### src/rtl/fetch_pkg.sv
// Shared constants, queue entry layout and width helpers for the instruction-fetch unit.
package fetch_pkg;

  localparam logic [31:0] RESET_PC_DEF = 32'h0000_0000;
  localparam logic [31:0] PC_STEP_DEF  = 32'h0000_0004;

  typedef struct packed {
    logic [31:0] pc;
    logic [31:0] instr;
    logic        filled;
  } fetch_entry_t;

  function automatic int unsigned ptr_w(input int unsigned depth);
    return $clog2(depth);
  endfunction

  // Counters must represent the full value DEPTH, hence one extra bit.
  function automatic int unsigned cnt_w(input int unsigned depth);
    return $clog2(depth) + 1;
  endfunction

endpackage

### src/rtl/fetch_queue.sv
// In-order DEPTH-entry fetch queue: slots are allocated at issue, filled in order by
// memory responses and popped in order by decode. Flush empties it in one cycle.
module fetch_queue
  import fetch_pkg::*;
#(
  parameter int unsigned DEPTH   = 4,
  parameter int unsigned ADDR_W  = 32,
  parameter int unsigned INSTR_W = 32
) (
  input  logic                      clk,
  input  logic                      reset,
  input  logic                      flush,
  input  logic                      alloc,
  input  logic [ADDR_W-1:0]         alloc_pc,
  input  logic                      fill,
  input  logic [INSTR_W-1:0]        fill_data,
  input  logic                      pop,
  output logic                      head_valid,
  output logic [ADDR_W-1:0]         head_pc,
  output logic [INSTR_W-1:0]        head_instr,
  output logic [cnt_w(DEPTH)-1:0]   alloc_cnt,
  output logic [cnt_w(DEPTH)-1:0]   unfilled_cnt
);

  localparam int unsigned PTR_W = ptr_w(DEPTH);
  localparam int unsigned CNT_W = cnt_w(DEPTH);

  typedef struct packed {
    logic [ADDR_W-1:0]  pc;
    logic [INSTR_W-1:0] instr;
    logic               filled;
  } entry_t;

  entry_t            slots [DEPTH];
  logic [PTR_W-1:0]  alloc_ptr;
  logic [PTR_W-1:0]  fill_ptr;
  logic [PTR_W-1:0]  rd_ptr;

  always_ff @(posedge clk) begin
    if (!reset) begin
      alloc_ptr    <= '0;
      fill_ptr     <= '0;
      rd_ptr       <= '0;
      alloc_cnt    <= '0;
      unfilled_cnt <= '0;
      for (int unsigned i = 0; i < DEPTH; i++) slots[i] <= '0;
    end else if (flush) begin
      alloc_ptr    <= '0;
      fill_ptr     <= '0;
      rd_ptr       <= '0;
      alloc_cnt    <= '0;
      unfilled_cnt <= '0;
      for (int unsigned i = 0; i < DEPTH; i++) slots[i].filled <= 1'b0;
    end else begin
      // alloc, fill and pop always address distinct slots, so the writes never collide.
      if (alloc) begin
        slots[alloc_ptr].pc     <= alloc_pc;
        slots[alloc_ptr].filled <= 1'b0;
        alloc_ptr               <= alloc_ptr + PTR_W'(1);
      end
      if (fill) begin
        slots[fill_ptr].instr  <= fill_data;
        slots[fill_ptr].filled <= 1'b1;
        fill_ptr               <= fill_ptr + PTR_W'(1);
      end
      if (pop) begin
        slots[rd_ptr].filled <= 1'b0;
        rd_ptr               <= rd_ptr + PTR_W'(1);
      end
      alloc_cnt    <= alloc_cnt + CNT_W'(alloc) - CNT_W'(pop);
      unfilled_cnt <= unfilled_cnt + CNT_W'(alloc) - CNT_W'(fill);
    end
  end

  assign head_valid = slots[rd_ptr].filled;
  assign head_pc    = slots[rd_ptr].pc;
  assign head_instr = slots[rd_ptr].instr;

endmodule

### src/rtl/fetch_unit.sv
// Instruction-fetch unit: fetch PC, imem req/gnt/rvalid issue, stale-response dropping
// after redirects. Optional PC-relative branch targets under FETCH_REL_BRANCH_EN.
module fetch_unit
  import fetch_pkg::*;
#(
  parameter int unsigned        ADDR_W   = 32,
  parameter int unsigned        INSTR_W  = 32,
  parameter int unsigned        DEPTH    = 4,
  parameter logic [ADDR_W-1:0]  RESET_PC = ADDR_W'(RESET_PC_DEF),
  parameter logic [ADDR_W-1:0]  PC_STEP  = ADDR_W'(PC_STEP_DEF)
) (
  input  logic               clk,
  input  logic               reset,
  input  logic               taken,
  input  logic               branch_rel,
  input  logic [ADDR_W-1:0]  branch_address,
  input  logic [ADDR_W-1:0]  branch_pc,
  output logic               imem_req,
  output logic [ADDR_W-1:0]  imem_addr,
  input  logic               imem_gnt,
  input  logic               imem_rvalid,
  input  logic [INSTR_W-1:0] imem_rdata,
  output logic               instr_valid,
  input  logic               instr_ready,
  output logic [INSTR_W-1:0] instruction,
  output logic [ADDR_W-1:0]  pc
);

  localparam int unsigned CNT_W = cnt_w(DEPTH);

  logic [ADDR_W-1:0]  fetch_pc;
  logic [ADDR_W-1:0]  target;
  logic [CNT_W-1:0]   drop_cnt;
  logic [CNT_W-1:0]   alloc_cnt;
  logic [CNT_W-1:0]   unfilled_cnt;
  logic [CNT_W-1:0]   pending;
  logic [CNT_W:0]     occupancy;
  logic               head_valid;
  logic [ADDR_W-1:0]  head_pc;
  logic [INSTR_W-1:0] head_instr;
  logic               alloc;
  logic               fill;
  logic               pop;

`ifdef FETCH_REL_BRANCH_EN
  always_comb begin
    target = branch_address;
    if (branch_rel) target = branch_pc + branch_address;
  end
`else
  logic unused_rel;
  assign unused_rel = ^{branch_rel, branch_pc};
  always_comb begin
    target = branch_address;
  end
`endif

  assign occupancy   = {1'b0, alloc_cnt} + {1'b0, drop_cnt};
  assign imem_req    = reset && !taken && (occupancy < (CNT_W + 1)'(DEPTH));
  assign imem_addr   = fetch_pc;
  assign alloc       = imem_req && imem_gnt;
  // Responses owed to flushed fetches are swallowed before any slot is filled.
  assign fill        = reset && !taken && imem_rvalid && (drop_cnt == '0) && (unfilled_cnt != '0);
  assign instr_valid = reset && !taken && head_valid;
  assign pop         = instr_valid && instr_ready;
  assign instruction = instr_valid ? head_instr : '0;
  assign pc          = instr_valid ? head_pc : '0;
  assign pending     = drop_cnt + unfilled_cnt;

  always_ff @(posedge clk) begin
    if (!reset) begin
      fetch_pc <= RESET_PC;
      drop_cnt <= '0;
    end else if (taken) begin
      fetch_pc <= target;
      drop_cnt <= pending - CNT_W'(imem_rvalid && (pending != '0));
    end else begin
      if (alloc) fetch_pc <= fetch_pc + PC_STEP;
      if (imem_rvalid && (drop_cnt != '0)) drop_cnt <= drop_cnt - CNT_W'(1);
    end
  end

  fetch_queue #(
    .DEPTH   (DEPTH),
    .ADDR_W  (ADDR_W),
    .INSTR_W (INSTR_W)
  ) u_queue (
    .clk          (clk),
    .reset        (reset),
    .flush        (taken),
    .alloc        (alloc),
    .alloc_pc     (fetch_pc),
    .fill         (fill),
    .fill_data    (imem_rdata),
    .pop          (pop),
    .head_valid   (head_valid),
    .head_pc      (head_pc),
    .head_instr   (head_instr),
    .alloc_cnt    (alloc_cnt),
    .unfilled_cnt (unfilled_cnt)
  );

endmodule

### config.mk
export PLATFORM = asap7
export DESIGN_NAME = fetch_unit
export DESIGN_NICKNAME = d
export VERILOG_FILES = /design/src/rtl/fetch_pkg.sv /design/src/rtl/fetch_queue.sv /design/src/rtl/fetch_unit.sv
export SDC_FILE = /design/constraint.sdc
export NUM_CORES = 1
export LEC_CHECK = 0
export BUFFER_PORTS_ARGS = -buffer_cell BUFx2_ASAP7_75t_R
export CAP_MARGIN = 20
export CORE_AREA = 1 1 20.4 20.6
export CORNER = WC
export CTS_CLUSTER_SIZE = 10
export DETAILED_ROUTE_END_ITERATION = 10
export DIE_AREA = 0 0 21.4 21.6
export HOLD_SLACK_MARGIN = 8.0
export PLACE_DENSITY = 0.83
export RECOVER_POWER = 100
export REMOVE_ABC_BUFFERS = 1
export SYNTH_ARGS = -nofsm -noshare
export SYNTH_HDL_FRONTEND = slang
export SYNTH_SLANG_ARGS = --single-unit
export TNS_END_PERCENT = 1
### constraint.sdc
# times in ps, capacitances in fF
create_clock -name clk -period 1320 [get_ports clk]
set_input_delay 132 -clock clk [delete_from_list [all_inputs] [get_ports clk]]
set_output_delay 132 -clock clk [all_outputs]
set_load 1 [all_outputs]
==> results of run 1 <==
-- cell usage after synthesis --
master,number
OA21x2_ASAP7_75t_R,88
AND2x2_ASAP7_75t_R,17
OR4x1_ASAP7_75t_R,7
OR5x2_ASAP7_75t_R,5
AOI211x1_ASAP7_75t_R,1
BUFx3_ASAP7_75t_R,2
AND3x1_ASAP7_75t_R,208
AO21x1_ASAP7_75t_R,204
BUFx2_ASAP7_75t_R,164
AOI21x1_ASAP7_75t_R,8
NAND2x1_ASAP7_75t_R,147
NOR3x1_ASAP7_75t_R,2
FAx1_ASAP7_75t_R,3
BUFx8_ASAP7_75t_R,9
OAI21x1_ASAP7_75t_R,73
AND5x2_ASAP7_75t_R,1
BUFx4f_ASAP7_75t_R,2
AO22x1_ASAP7_75t_R,10
OR3x2_ASAP7_75t_R,1
BUFx5_ASAP7_75t_R,7
XNOR2x1_ASAP7_75t_R,1
DFFHQNx1_ASAP7_75t_R,309
NOR2x1_ASAP7_75t_R,18
OA211x2_ASAP7_75t_R,137
OR3x1_ASAP7_75t_R,93
OR5x1_ASAP7_75t_R,3
AND4x1_ASAP7_75t_R,2
BUFx6f_ASAP7_75t_R,4
AO32x1_ASAP7_75t_R,18
AO221x1_ASAP7_75t_R,1
XNOR2x2_ASAP7_75t_R,17
INVx1_ASAP7_75t_R,246
OR4x2_ASAP7_75t_R,4
AO211x2_ASAP7_75t_R,1
OR2x4_ASAP7_75t_R,2
AOI22x1_ASAP7_75t_R,4
OR2x2_ASAP7_75t_R,7
-- registers in the layout, indices dropped and copies added, names as in the netlist, named ones only --
register              count
u_queue.alloc_cnt         3
u_queue.slots           260
u_queue.rd_ptr            2
u_queue.unfilled_cnt      3
drop_cnt                  3
imem_addr                32
u_queue.alloc_ptr         2
u_queue.fill_ptr          2
-- metrics by stage --
stage	std cells	hold WS (ps)	cell area, um^2	worst slack, ps	TNS (ps)
after detailed placement	1975	90.7	226	453	0
final	2040	23.5	235	284	0
after floorplan	1638	85.8	207	-638	-46699
after CTS	2040	19.3	235	327	0
after global routing	2040	12.9	235	259	0
after global placement	1975	90.9	226	453	0
-- routing by layer --
layer | wire, um | vias up | GRT usage, %
M7 | 0 | - | 0
M6 | 0 | 0 | 0
M5 | 119 | 0 | 2.20
M4 | 718 | 143 | 3.89
M3 | 2520 | 1303 | 27.5
M2 | 1680 | 8871 | 29.3
M1 | - | 6243 | -
-- worst paths after layout --
kind / endpoint / slack, ps / depth (start not counted)
setup reg to reg: u_queue.slots[3][56]$_SDFFCE_PN0P_ / 578 / 6
setup / recovery: instruction[9] / 284 / 6
hold reg to reg: u_queue.slots[0][52]$_SDFFCE_PN0P_ / 90 / 1
hold / removal: imem_addr[24]$_SDFFE_PN0P_ / 24 / 2
-- kinds of logic (layout without fill, tap and decap cells) --
family | Yosys count | in the layout
and+or+nand+nor | 517 | 517
AOI/OAI and AO/OA | 545 | 545
DFF | 309 | 309
buffers and inverters | 434 | 504
adders and majority gates | 3 | 3
xor gates and xnor gates | 18 | 18
-- worst reg2reg max path: stages (launching register included) --
cell and delay (ps):
DFFHQNx1_ASAP7_75t_R 119, AO211x2_ASAP7_75t_R 59, AND5x1_ASAP7_75t_R 99, AND2x2_ASAP7_75t_R 118, AND3x1_ASAP7_75t_R 147, BUFx2_ASAP7_75t_R 119
AO21x1_ASAP7_75t_R 56
-- power by group --
group | leakage [nW] | total [mW] | switching (mW) | internal [mW]
clock network | 158 | 0.171 | 0.0756 | 0.0952
registers | 786 | 0.227 | 0.00441 | 0.222
logic | 2380 | 0.0249 | 0.0129 | 0.00960
-- final cells by class --
type	count	area (um^2)
fillers	1885	141
multi-input cells	1083	106
flip-flops and latches	309	90.2
repair buffers	193	14.2
inverters	246	10.8
clock buffers	65	8.95
well taps	144	4.20
==> results.py, run 1 <==
metrics = {
    "synth": {
        "yosys_warnings": 1,
        "number_of_storage_elements_in_the_synthesis_netlist": 309,
        "ys_types": 37,
        "syn_avg_cell_area_um2": 0.122,
        "synth_xor_area_share_pct": 1.30,
        "synth-adder-area-share_pct": 0.275,
        "post_synth_inst_count": 1826,
        "synth-simple-area-share_pct": 20.7,
        "synth_compound_area_share_pct": 25.5,
        "yosysTopAreaCellShare_pct": 40.5,
        "ys_top_cells_by_area": "DFFHQNx1_ASAP7_75t_R 40%, AND3x1_ASAP7_75t_R 8.2%, AO21x1_ASAP7_75t_R 8.0%",
        "ys_seq_area_share_pct": 40.5,
        "synth_area_um2": 223,
        "main_combinational_cell_family_by_area_after_synthesis": "compound AO/OA/AOI/OAI gates",
        "post-synth-top-area-cell": "DFFHQNx1_ASAP7_75t_R",
    },
    "clock_tree": {
        "cts_num_sinks": 309,
        "post_cts.resized_instances": 0,
        "h-tree-depth": 2,
        "worstSkewPairLatency_ps": 141,
        "cts.repair_timing.setup_buffer_count": 0,
        "cts_hold_repair.buffers": 0,
        "cts-buffers-inserted": 39,
        "cts_tree": "built",
        "cts.reportedPaths.clkPinSlew_ps": 23,
        "max_root_sink_buffers": 3,
        "clock-root-buffer": "BUFx4_ASAP7_75t_R",
    },
    "route": {
        "routed-via-count": 16600,
        "route.final.wire_length_um": 5040,
        "wire_per_inst_um": 2.47,
        "number_of_drc_violations_after_detailed_routing_iteration_0": 441,
        "dr.pass1.iters": 4,
        "ant_nets": 0,
        "detail_route.drc_violations": 0,
        "vias_per_cell": 8.12,
    },
    "sta": {
        "timing_worst_slew_pin_value_ps": 755,
        "rsz0062_at_grt": "no",
        "period_needed_ps": 1036,
        "relSlewSlack_pct": -136,
        "post_route_clock_period_utilization_pct": 78.5,
        "finalHoldViolCount": 0,
        "achievable-frequency_mhz": 965,
        "timing.final.max_slew_violations": 208,
        "layout_skew_ps": 10.9,
        "setup_failing_eps_final": 0,
    },
    "floorplan": {
        "placementRows": 72,
        "io-pin-count": 201,
        "die_y_um": 21.6,
        "width_of_the_die_um": 21.4,
        "floorplan.initialDensity_pct": 59.3,
        "placeableCoreArea_um2": 376,
        "die-area_um2": 462,
    },
    "hold_path": {
        "min-delay-path-class": "in -> reg",
        "timing.hold.worst.start": "branch_address[24]",
    },
    "finish": {
        "most_frequent_standard_cell_in_the_layout_excluding_fill_and_tap_cells": "DFFHQNx1_ASAP7_75t_R",
        "layout.nets": 1978,
        "layout.cells.most_common_list": "307 x DFFHQNx1_ASAP7_75t_R, 245 x INVx1_ASAP7_75t_R, 208 x AND3x1_ASAP7_75t_R, 205 x BUFx2_ASAP7_75t_R, 204 x AO21x1_ASAP7_75t_R",
        "antenna_cells": 0,
        "area_growth_pct": 5.36,
        "drive_above_1_share_pct": 28.5,
        "fin_util_pct": 62.4,
    },
    "critical_path": {
        "worst-endpoint-arrival_ps": 904,
        "worst_path_largest_cell_delay_ps": 192,
        "slowest_stage": "DFFHQNx3_ASAP7_75t_R",
        "worstSetupStartpointType": "flop",
        "timing.setup.critical_path_class": "reg -> out",
        "path_max_fanout": 83,
        "worst_path_dominant_cell_family": "buffers and inverters",
        "r2r_start": "drop_cnt[1]$_SDFFE_PN0P_",
        "critical_path_required_ps": 1188,
        "critical-path-top-cell-by-count": "BUFx2_ASAP7_75t_R",
        "endpoint_kind": "output pin",
        "cp_num_buf_inv": 3,
        "path_cells": "BUFx2, BUFx5, NAND2x1, OA211x2, OA21x2, BUFx2",
    },
    "flow_run": {
        "timing.max_cap.violations": 1,
    },
    "place": {
        "hpwlAfterDp_um": 3110,
        "placement.io_buffers": 167,
        "gp_congestion": 0.538,
    },
    "global_routing": {
        "globalRoute.totalOverflow": 0,
        "grt_max_degree": 93,
        "grt_pass1_vias": 15000,
        "grt.total_usage_pct": 13.0,
        "global_route_wire_length_before_repair_um": 7780,
    },
    "status": {
        "outcome": "finished, violations left",
        "violations": "capacitance limit, slew limit",
    },
    "power": {
        "report.power.total_uw": 423,
        "reported_leakage_power_nw": 3330,
        "power.density_nw_per_um2": 1800,
        "ir_drop_mv": 0.686,
    },
}
Power figures use the tool's default switching activity.
==> inputs of run 2 (changes only) <==
CORE_AREA = 1 1 20.6 20.8   (was 1 1 20.4 20.6)
DIE_AREA = 0 0 21.6 21.8   (was 0 0 21.4 21.6)
PLACE_DENSITY = 0.81   (was 0.83)
clock period = 1000 ps   (was 1320 ps; I/O delays follow)
==> run 2 against run 1 <==
Effect of this change: clock-buffer cell count is 1 lower; clock skew is 1.1 ps higher; largest cell class unchanged; worst setup slack worse by 230 ps; cell count is 3.0% higher; first-iteration DRC count is 4.8% lower; die area is 1.9% higher; highest routed layer unchanged; the flow finishes with violations (slew limit); sequential power is 32% higher; largest power group unchanged; critical path type is now in -> out.
==> results.py, run 2 (synthesis results as in run 1) <==
metrics = {
    "floorplan": {
        "placementRows": 73,
        "width_of_the_die_um": 21.6,
        "placeableCoreArea_um2": 385,
        "die_y_um": 21.8,
        "floorplan.initialDensity_pct": 57.8,
        "io-pin-count": 201,
        "die-area_um2": 471,
    },
    "sta": {
        "setup_failing_eps_final": 0,
        "finalHoldViolCount": 0,
        "rsz0062_at_grt": "no",
        "post_route_clock_period_utilization_pct": 94.2,
        "period_needed_ps": 942,
        "timing_worst_slew_pin_value_ps": 556,
        "achievable-frequency_mhz": 1060,
        "tns_ps": 0,
        "relSlewSlack_pct": -73.8,
        "timing.final.max_slew_violations": 174,
        "post-route-worst-setup-slack_ps": 58.3,
        "layout_skew_ps": 12.1,
    },
    "route": {
        "ant_nets": 0,
        "detail_route.drc_violations": 0,
        "vias_per_cell": 7.97,
        "wire_per_inst_um": 2.42,
        "route.final.wire_length_um": 5080,
        "dr.pass1.iters": 4,
        "routed-via-count": 16800,
        "number_of_drc_violations_after_detailed_routing_iteration_0": 420,
    },
    "global_routing": {
        "m3_usage_pct": 26.7,
        "globalRoute.totalOverflow": 0,
        "grt_max_degree": 109,
        "global_route_wire_length_before_repair_um": 7760,
        "grt.total_usage_pct": 12.7,
        "grt_pass1_vias": 15100,
        "busiest_layer": "M2",
        "gr_util_m4_pct": 3.28,
        "globalRoutem2Util_pct": 28.8,
    },
    "power": {
        "ir_drop_mv": 0.980,
        "power.density_nw_per_um2": 2320,
        "reported_leakage_power_nw": 3380,
    },
    "critical_path": {
        "worstSetupStartpointType": "input pin",
        "path_max_fanout": 94,
        "critical_path_required_ps": 900,
        "timing.setup.critical_path_class": "in -> out",
        "worst-endpoint-arrival_ps": 842,
        "endpoint_kind": "output pin",
    },
    "clock_tree": {
        "worstSkewPairLatency_ps": 144,
        "clock-root-buffer": "BUFx4_ASAP7_75t_R",
        "max_root_sink_buffers": 3,
        "cts_num_sinks": 309,
        "cts_tree": "built",
        "cts-buffers-inserted": 39,
        "post_cts.resized_instances": 0,
        "h-tree-depth": 2,
        "cts.reportedPaths.clkPinSlew_ps": 22,
    },
    "finish": {
        "fin_util_pct": 62.0,
        "regMostFlops": "u_queue.slots",
        "largest_register_ff_count": 260,
        "layout.cells.most_common_list": "307 x DFFHQNx1_ASAP7_75t_R, 268 x BUFx2_ASAP7_75t_R, 244 x INVx1_ASAP7_75t_R, 208 x AND3x1_ASAP7_75t_R, 204 x AO21x1_ASAP7_75t_R",
        "antenna_cells": 0,
        "area_growth_pct": 7.20,
        "drive_above_1_share_pct": 30.7,
        "most_frequent_standard_cell_in_the_layout_excluding_fill_and_tap_cells": "DFFHQNx1_ASAP7_75t_R",
        "num-fill-cells": 1945,
        "layout.nets": 2037,
    },
    "place": {
        "gp_congestion": 0.543,
        "placement.io_buffers": 167,
        "hpwlAfterDp_um": 3170,
        "post-place-ws_ps": 246,
    },
    "hold_path": {
        "min-delay-path-class": "in -> reg",
    },
    "status": {
        "violations": "slew limit",
        "outcome": "finished, violations left",
    },
    "flow_run": {
        "timing.max_cap.violations": 0,
    },
}
-- run 2: final timing paths --
check / start / to / slack (ps) / cells past startpoint
hold / removal: branch_address[6] / imem_addr[6]$_SDFFE_PN0P_ / 19 / 3
setup / recovery: reset / instruction[2] / 58 / 6
hold reg to reg: imem_addr[19]$_SDFFE_PN0P_ / u_queue.slots[1][52]$_SDFFCE_PN0P_ / 86 / 1
setup reg to reg: drop_cnt[1]$_SDFFE_PN0P_ / u_queue.slots[1][42]$_SDFFCE_PN0P_ / 221 / 7
-- run 2: layer usage --
| metal | part of all wire, % | wire [um] | vias to the layer above |
|---|---|---|---|
| M1 | - | - | 6361 |
| M2 | 34 | 1710 | 8999 |
| M3 | 50 | 2560 | 1246 |
| M4 | 13 | 684 | 147 |
| M5 | 2.6 | 130 | 0 |
| M6 | 0 | 0 | 0 |
| M7 | 0 | 0 | - |
-- run 2: per-stage QoR --
step / total power, mW / instances / hold WS [ps] / area [um^2]
5_1_grt: 0.568 / 2101 / 8.55 / 239
3_3_place_gp: 0.341 / 1980 / 90.7 / 226
2_1_floorplan: 0.326 / 1638 / 85.8 / 207
6_report: 0.555 / 2101 / 19.1 / 239
3_5_place_dp: 0.341 / 1980 / 90.6 / 226
4_1_cts: 0.555 / 2088 / 9.15 / 238
-- run 2: power breakdown --
part / switching [mW] / leakage, nW / internal [mW]
clock network: 0.0993 / 152 / 0.121
logic: 0.0179 / 2450 / 0.0148
registers: 0.00577 / 786 / 0.293
total: 0.123 / 3380 / 0.428
-- run 2: layout make-up --
type	count	area [um^2]	share of cell area (%)
multi-input combinational	1083	106	44.5
clock buffer	64	8.59	3.60
timing repair buffer	252	18.5	7.76
sequential	309	90.2	37.8
clock inverter	1	0.0729	0.0305
inverter	246	10.8	4.53
tap	146	4.26	1.78
-- run 2: repair_timing --
item                                   CTS  global route
hold buffers                            43            13
endpoints found under the hold margin  139            13
setup buffers                            0             0
-- run 2: critical path, cell delays in order --
cell	delay, ps
BUFx2_ASAP7_75t_R	197
AND2x2_ASAP7_75t_R	152
OA21x2_ASAP7_75t_R	143
BUFx2_ASAP7_75t_R	106
OA21x2_ASAP7_75t_R	51
BUFx2_ASAP7_75t_R	29
==> inputs of run 3 (changes only) <==
CORE_AREA = 1 1 26 31.2   (was 1 1 20.6 20.8)
DIE_AREA = 0 0 27 32.2   (was 0 0 21.6 21.8)
PLACE_DENSITY = default   (was 0.81)
==> run 3 against run 2 <==
Effect of this change: the run still ends with slew limit unresolved; sequential cell count did not move; cell count up 0.48%; final area grew 0.81%; sequential share of layout area down 0.31 points.
==> results.py, run 3 (synthesis results as in run 1) <==
metrics = {
    "critical_path": {
        "timing.setup.critical_path_class": "reg -> out",
        "endpoint_kind": "output pin",
        "critical_path_required_ps": 900,
        "worst-endpoint-arrival_ps": 759,
        "path_max_fanout": 33,
        "worstSetupStartpointType": "flop",
    },
    "route": {
        "route.final.wire_length_um": 5740,
        "dr.pass1.iters": 4,
        "routed-via-count": 16600,
        "dr_wl_m3_um": 2760,
        "wire_per_inst_um": 2.72,
        "number_of_drc_violations_after_detailed_routing_iteration_0": 515,
        "ant_nets": 0,
        "wl_m4_um": 671,
        "detail_route.wirelength.m2_um": 2200,
        "vias_per_cell": 7.88,
        "detail_route.drc_violations": 0,
    },
    "status": {
        "outcome": "finished, violations left",
        "violations": "slew limit",
    },
    "finish": {
        "layout.nets": 1988,
        "largest_register_ff_count": 260,
        "area_growth_pct": 8.07,
        "most_frequent_standard_cell_in_the_layout_excluding_fill_and_tap_cells": "DFFHQNx1_ASAP7_75t_R",
        "drive_above_1_share_pct": 28.2,
        "regMostFlops": "u_queue.slots",
        "layout.cells.most_common_list": "307 x DFFHQNx1_ASAP7_75t_R, 244 x INVx1_ASAP7_75t_R, 208 x AND3x1_ASAP7_75t_R, 208 x BUFx2_ASAP7_75t_R, 204 x AO21x1_ASAP7_75t_R",
        "fin_util_pct": 32.2,
        "antenna_cells": 0,
    },
    "clock_tree": {
        "h-tree-depth": 2,
        "cts-buffers-inserted": 36,
        "cts_tree": "built",
        "cts.reportedPaths.clkPinSlew_ps": 15,
        "worstSkewPairLatency_ps": 127,
        "clock-root-buffer": "BUFx8_ASAP7_75t_R",
        "max_root_sink_buffers": 3,
        "cts_num_sinks": 309,
    },
    "sta": {
        "period_needed_ps": 859,
        "setup_failing_eps_final": 0,
        "rsz0062_at_grt": "no",
        "layout_skew_ps": 11.3,
        "post-route-worst-setup-slack_ps": 141,
        "finalHoldViolCount": 0,
        "achievable-frequency_mhz": 1160,
        "post_route_clock_period_utilization_pct": 85.9,
        "timing_worst_slew_pin_value_ps": 433,
        "timing.final.max_slew_violations": 134,
        "relSlewSlack_pct": -35.4,
    },
    "power": {
        "power_report.internal_total_uw": 497,
        "ir_drop_mv": 0.906,
        "power.density_nw_per_um2": 2650,
        "reported_leakage_power_nw": 3440,
        "share_clk_of_total_power_pct": 47.4,
        "power.switching_uw": 137,
        "sequentialPowerShare_pct": 47.3,
        "power.switching_fraction_pct": 21.5,
        "comb_power_share_pct": 5.2,
    },
    "floorplan": {
        "die_y_um": 32.2,
        "floorplan.initialDensity_pct": 29.8,
        "io-pin-count": 201,
        "width_of_the_die_um": 27,
        "placementRows": 111,
        "die-area_um2": 869,
        "placeableCoreArea_um2": 748,
    },
    "global_routing": {
        "grt.total_usage_pct": 7.68,
        "global_route_wire_length_before_repair_um": 8460,
        "globalRoute.totalOverflow": 0,
        "grt_max_degree": 93,
        "grt_pass1_vias": 15000,
    },
    "flow_run": {
        "timing.max_cap.violations": 0,
    },
    "place": {
        "placement.io_buffers": 167,
        "hpwlAfterDp_um": 3650,
        "gp_congestion": 0.552,
        "post-place-ws_ps": 176,
    },
    "hold_path": {
        "min-delay-path-class": "in -> reg",
    },
}
## run 3: routing by layer
metal  GRT usage, %  vias up  share of wire, %
M1                -     6247                 -
M5             1.34        0               1.9
M2             17.9     9195                38
M7                0        -                 0
M4             2.46      106                12
M6                0        0                 0
M3             15.6     1078                48
## run 3: critical path, stage by stage, from the launching register on
cell                  delay, ps
DFFHQNx2_ASAP7_75t_R        160
INVx2_ASAP7_75t_R            96
OA211x2_ASAP7_75t_R          60
OA21x2_ASAP7_75t_R          127
BUFx6f_ASAP7_75t_R           91
OA21x2_ASAP7_75t_R           50
BUFx2_ASAP7_75t_R            30
## run 3: final timing paths
check,from,depth (start not counted),slack (ps),endpoint
max,flop,6,141,instruction[20]
min,imem_rdata[21],2,15,u_queue.slots[2][22]$_SDFFCE_PN0P_
max reg2reg,drop_cnt[1]$_SDFFE_PN0P_,7,240,u_queue.slots[0][45]$_SDFFCE_PN0P_
min reg2reg,imem_addr[9]$_SDFFE_PN0P_,1,86,u_queue.slots[1][42]$_SDFFCE_PN0P_
## run 3: power groups by stage
stage	registers [mW]	clock network [mW]	logic (mW)
finish	0.302	0.303	0.0334
global route	0.302	0.316	0.0352
CTS	0.302	0.306	0.0334
detailed placement	0.309	0	0.0331
global placement	0.309	0	0.0329
floorplan	0.308	0	0.0178
## run 3: layout make-up
cell class              instances  area (um^2)
fillers                      3370          507
multi-input cells            1083          106
flip-flops and latches        309         90.1
repair buffers                206         15.2
clock buffers                  45         11.7
inverters                     246         10.8
well taps                     222         6.47
## run 3: timing repair
action	4_1_cts	5_1_grt
hold endpoints to repair	3	10
resized for setup	0	0
setup buffers	0	0
hold buffers	3	6
## run 3: through the flow
step | instance area [um^2] | hold slack, ps | TNS [ps] | instances | total power [mW]
after floorplan | 207 | 85.8 | -68939 | 1638 | 0.326
after global placement | 229 | 89.6 | 0 | 2057 | 0.342
after detailed placement | 229 | 91.9 | 0 | 2057 | 0.342
after CTS | 241 | 8.66 | 0 | 2105 | 0.641
after global routing | 241 | 8.33 | 0 | 2111 | 0.653
final | 241 | 15.0 | 0 | 2111 | 0.638
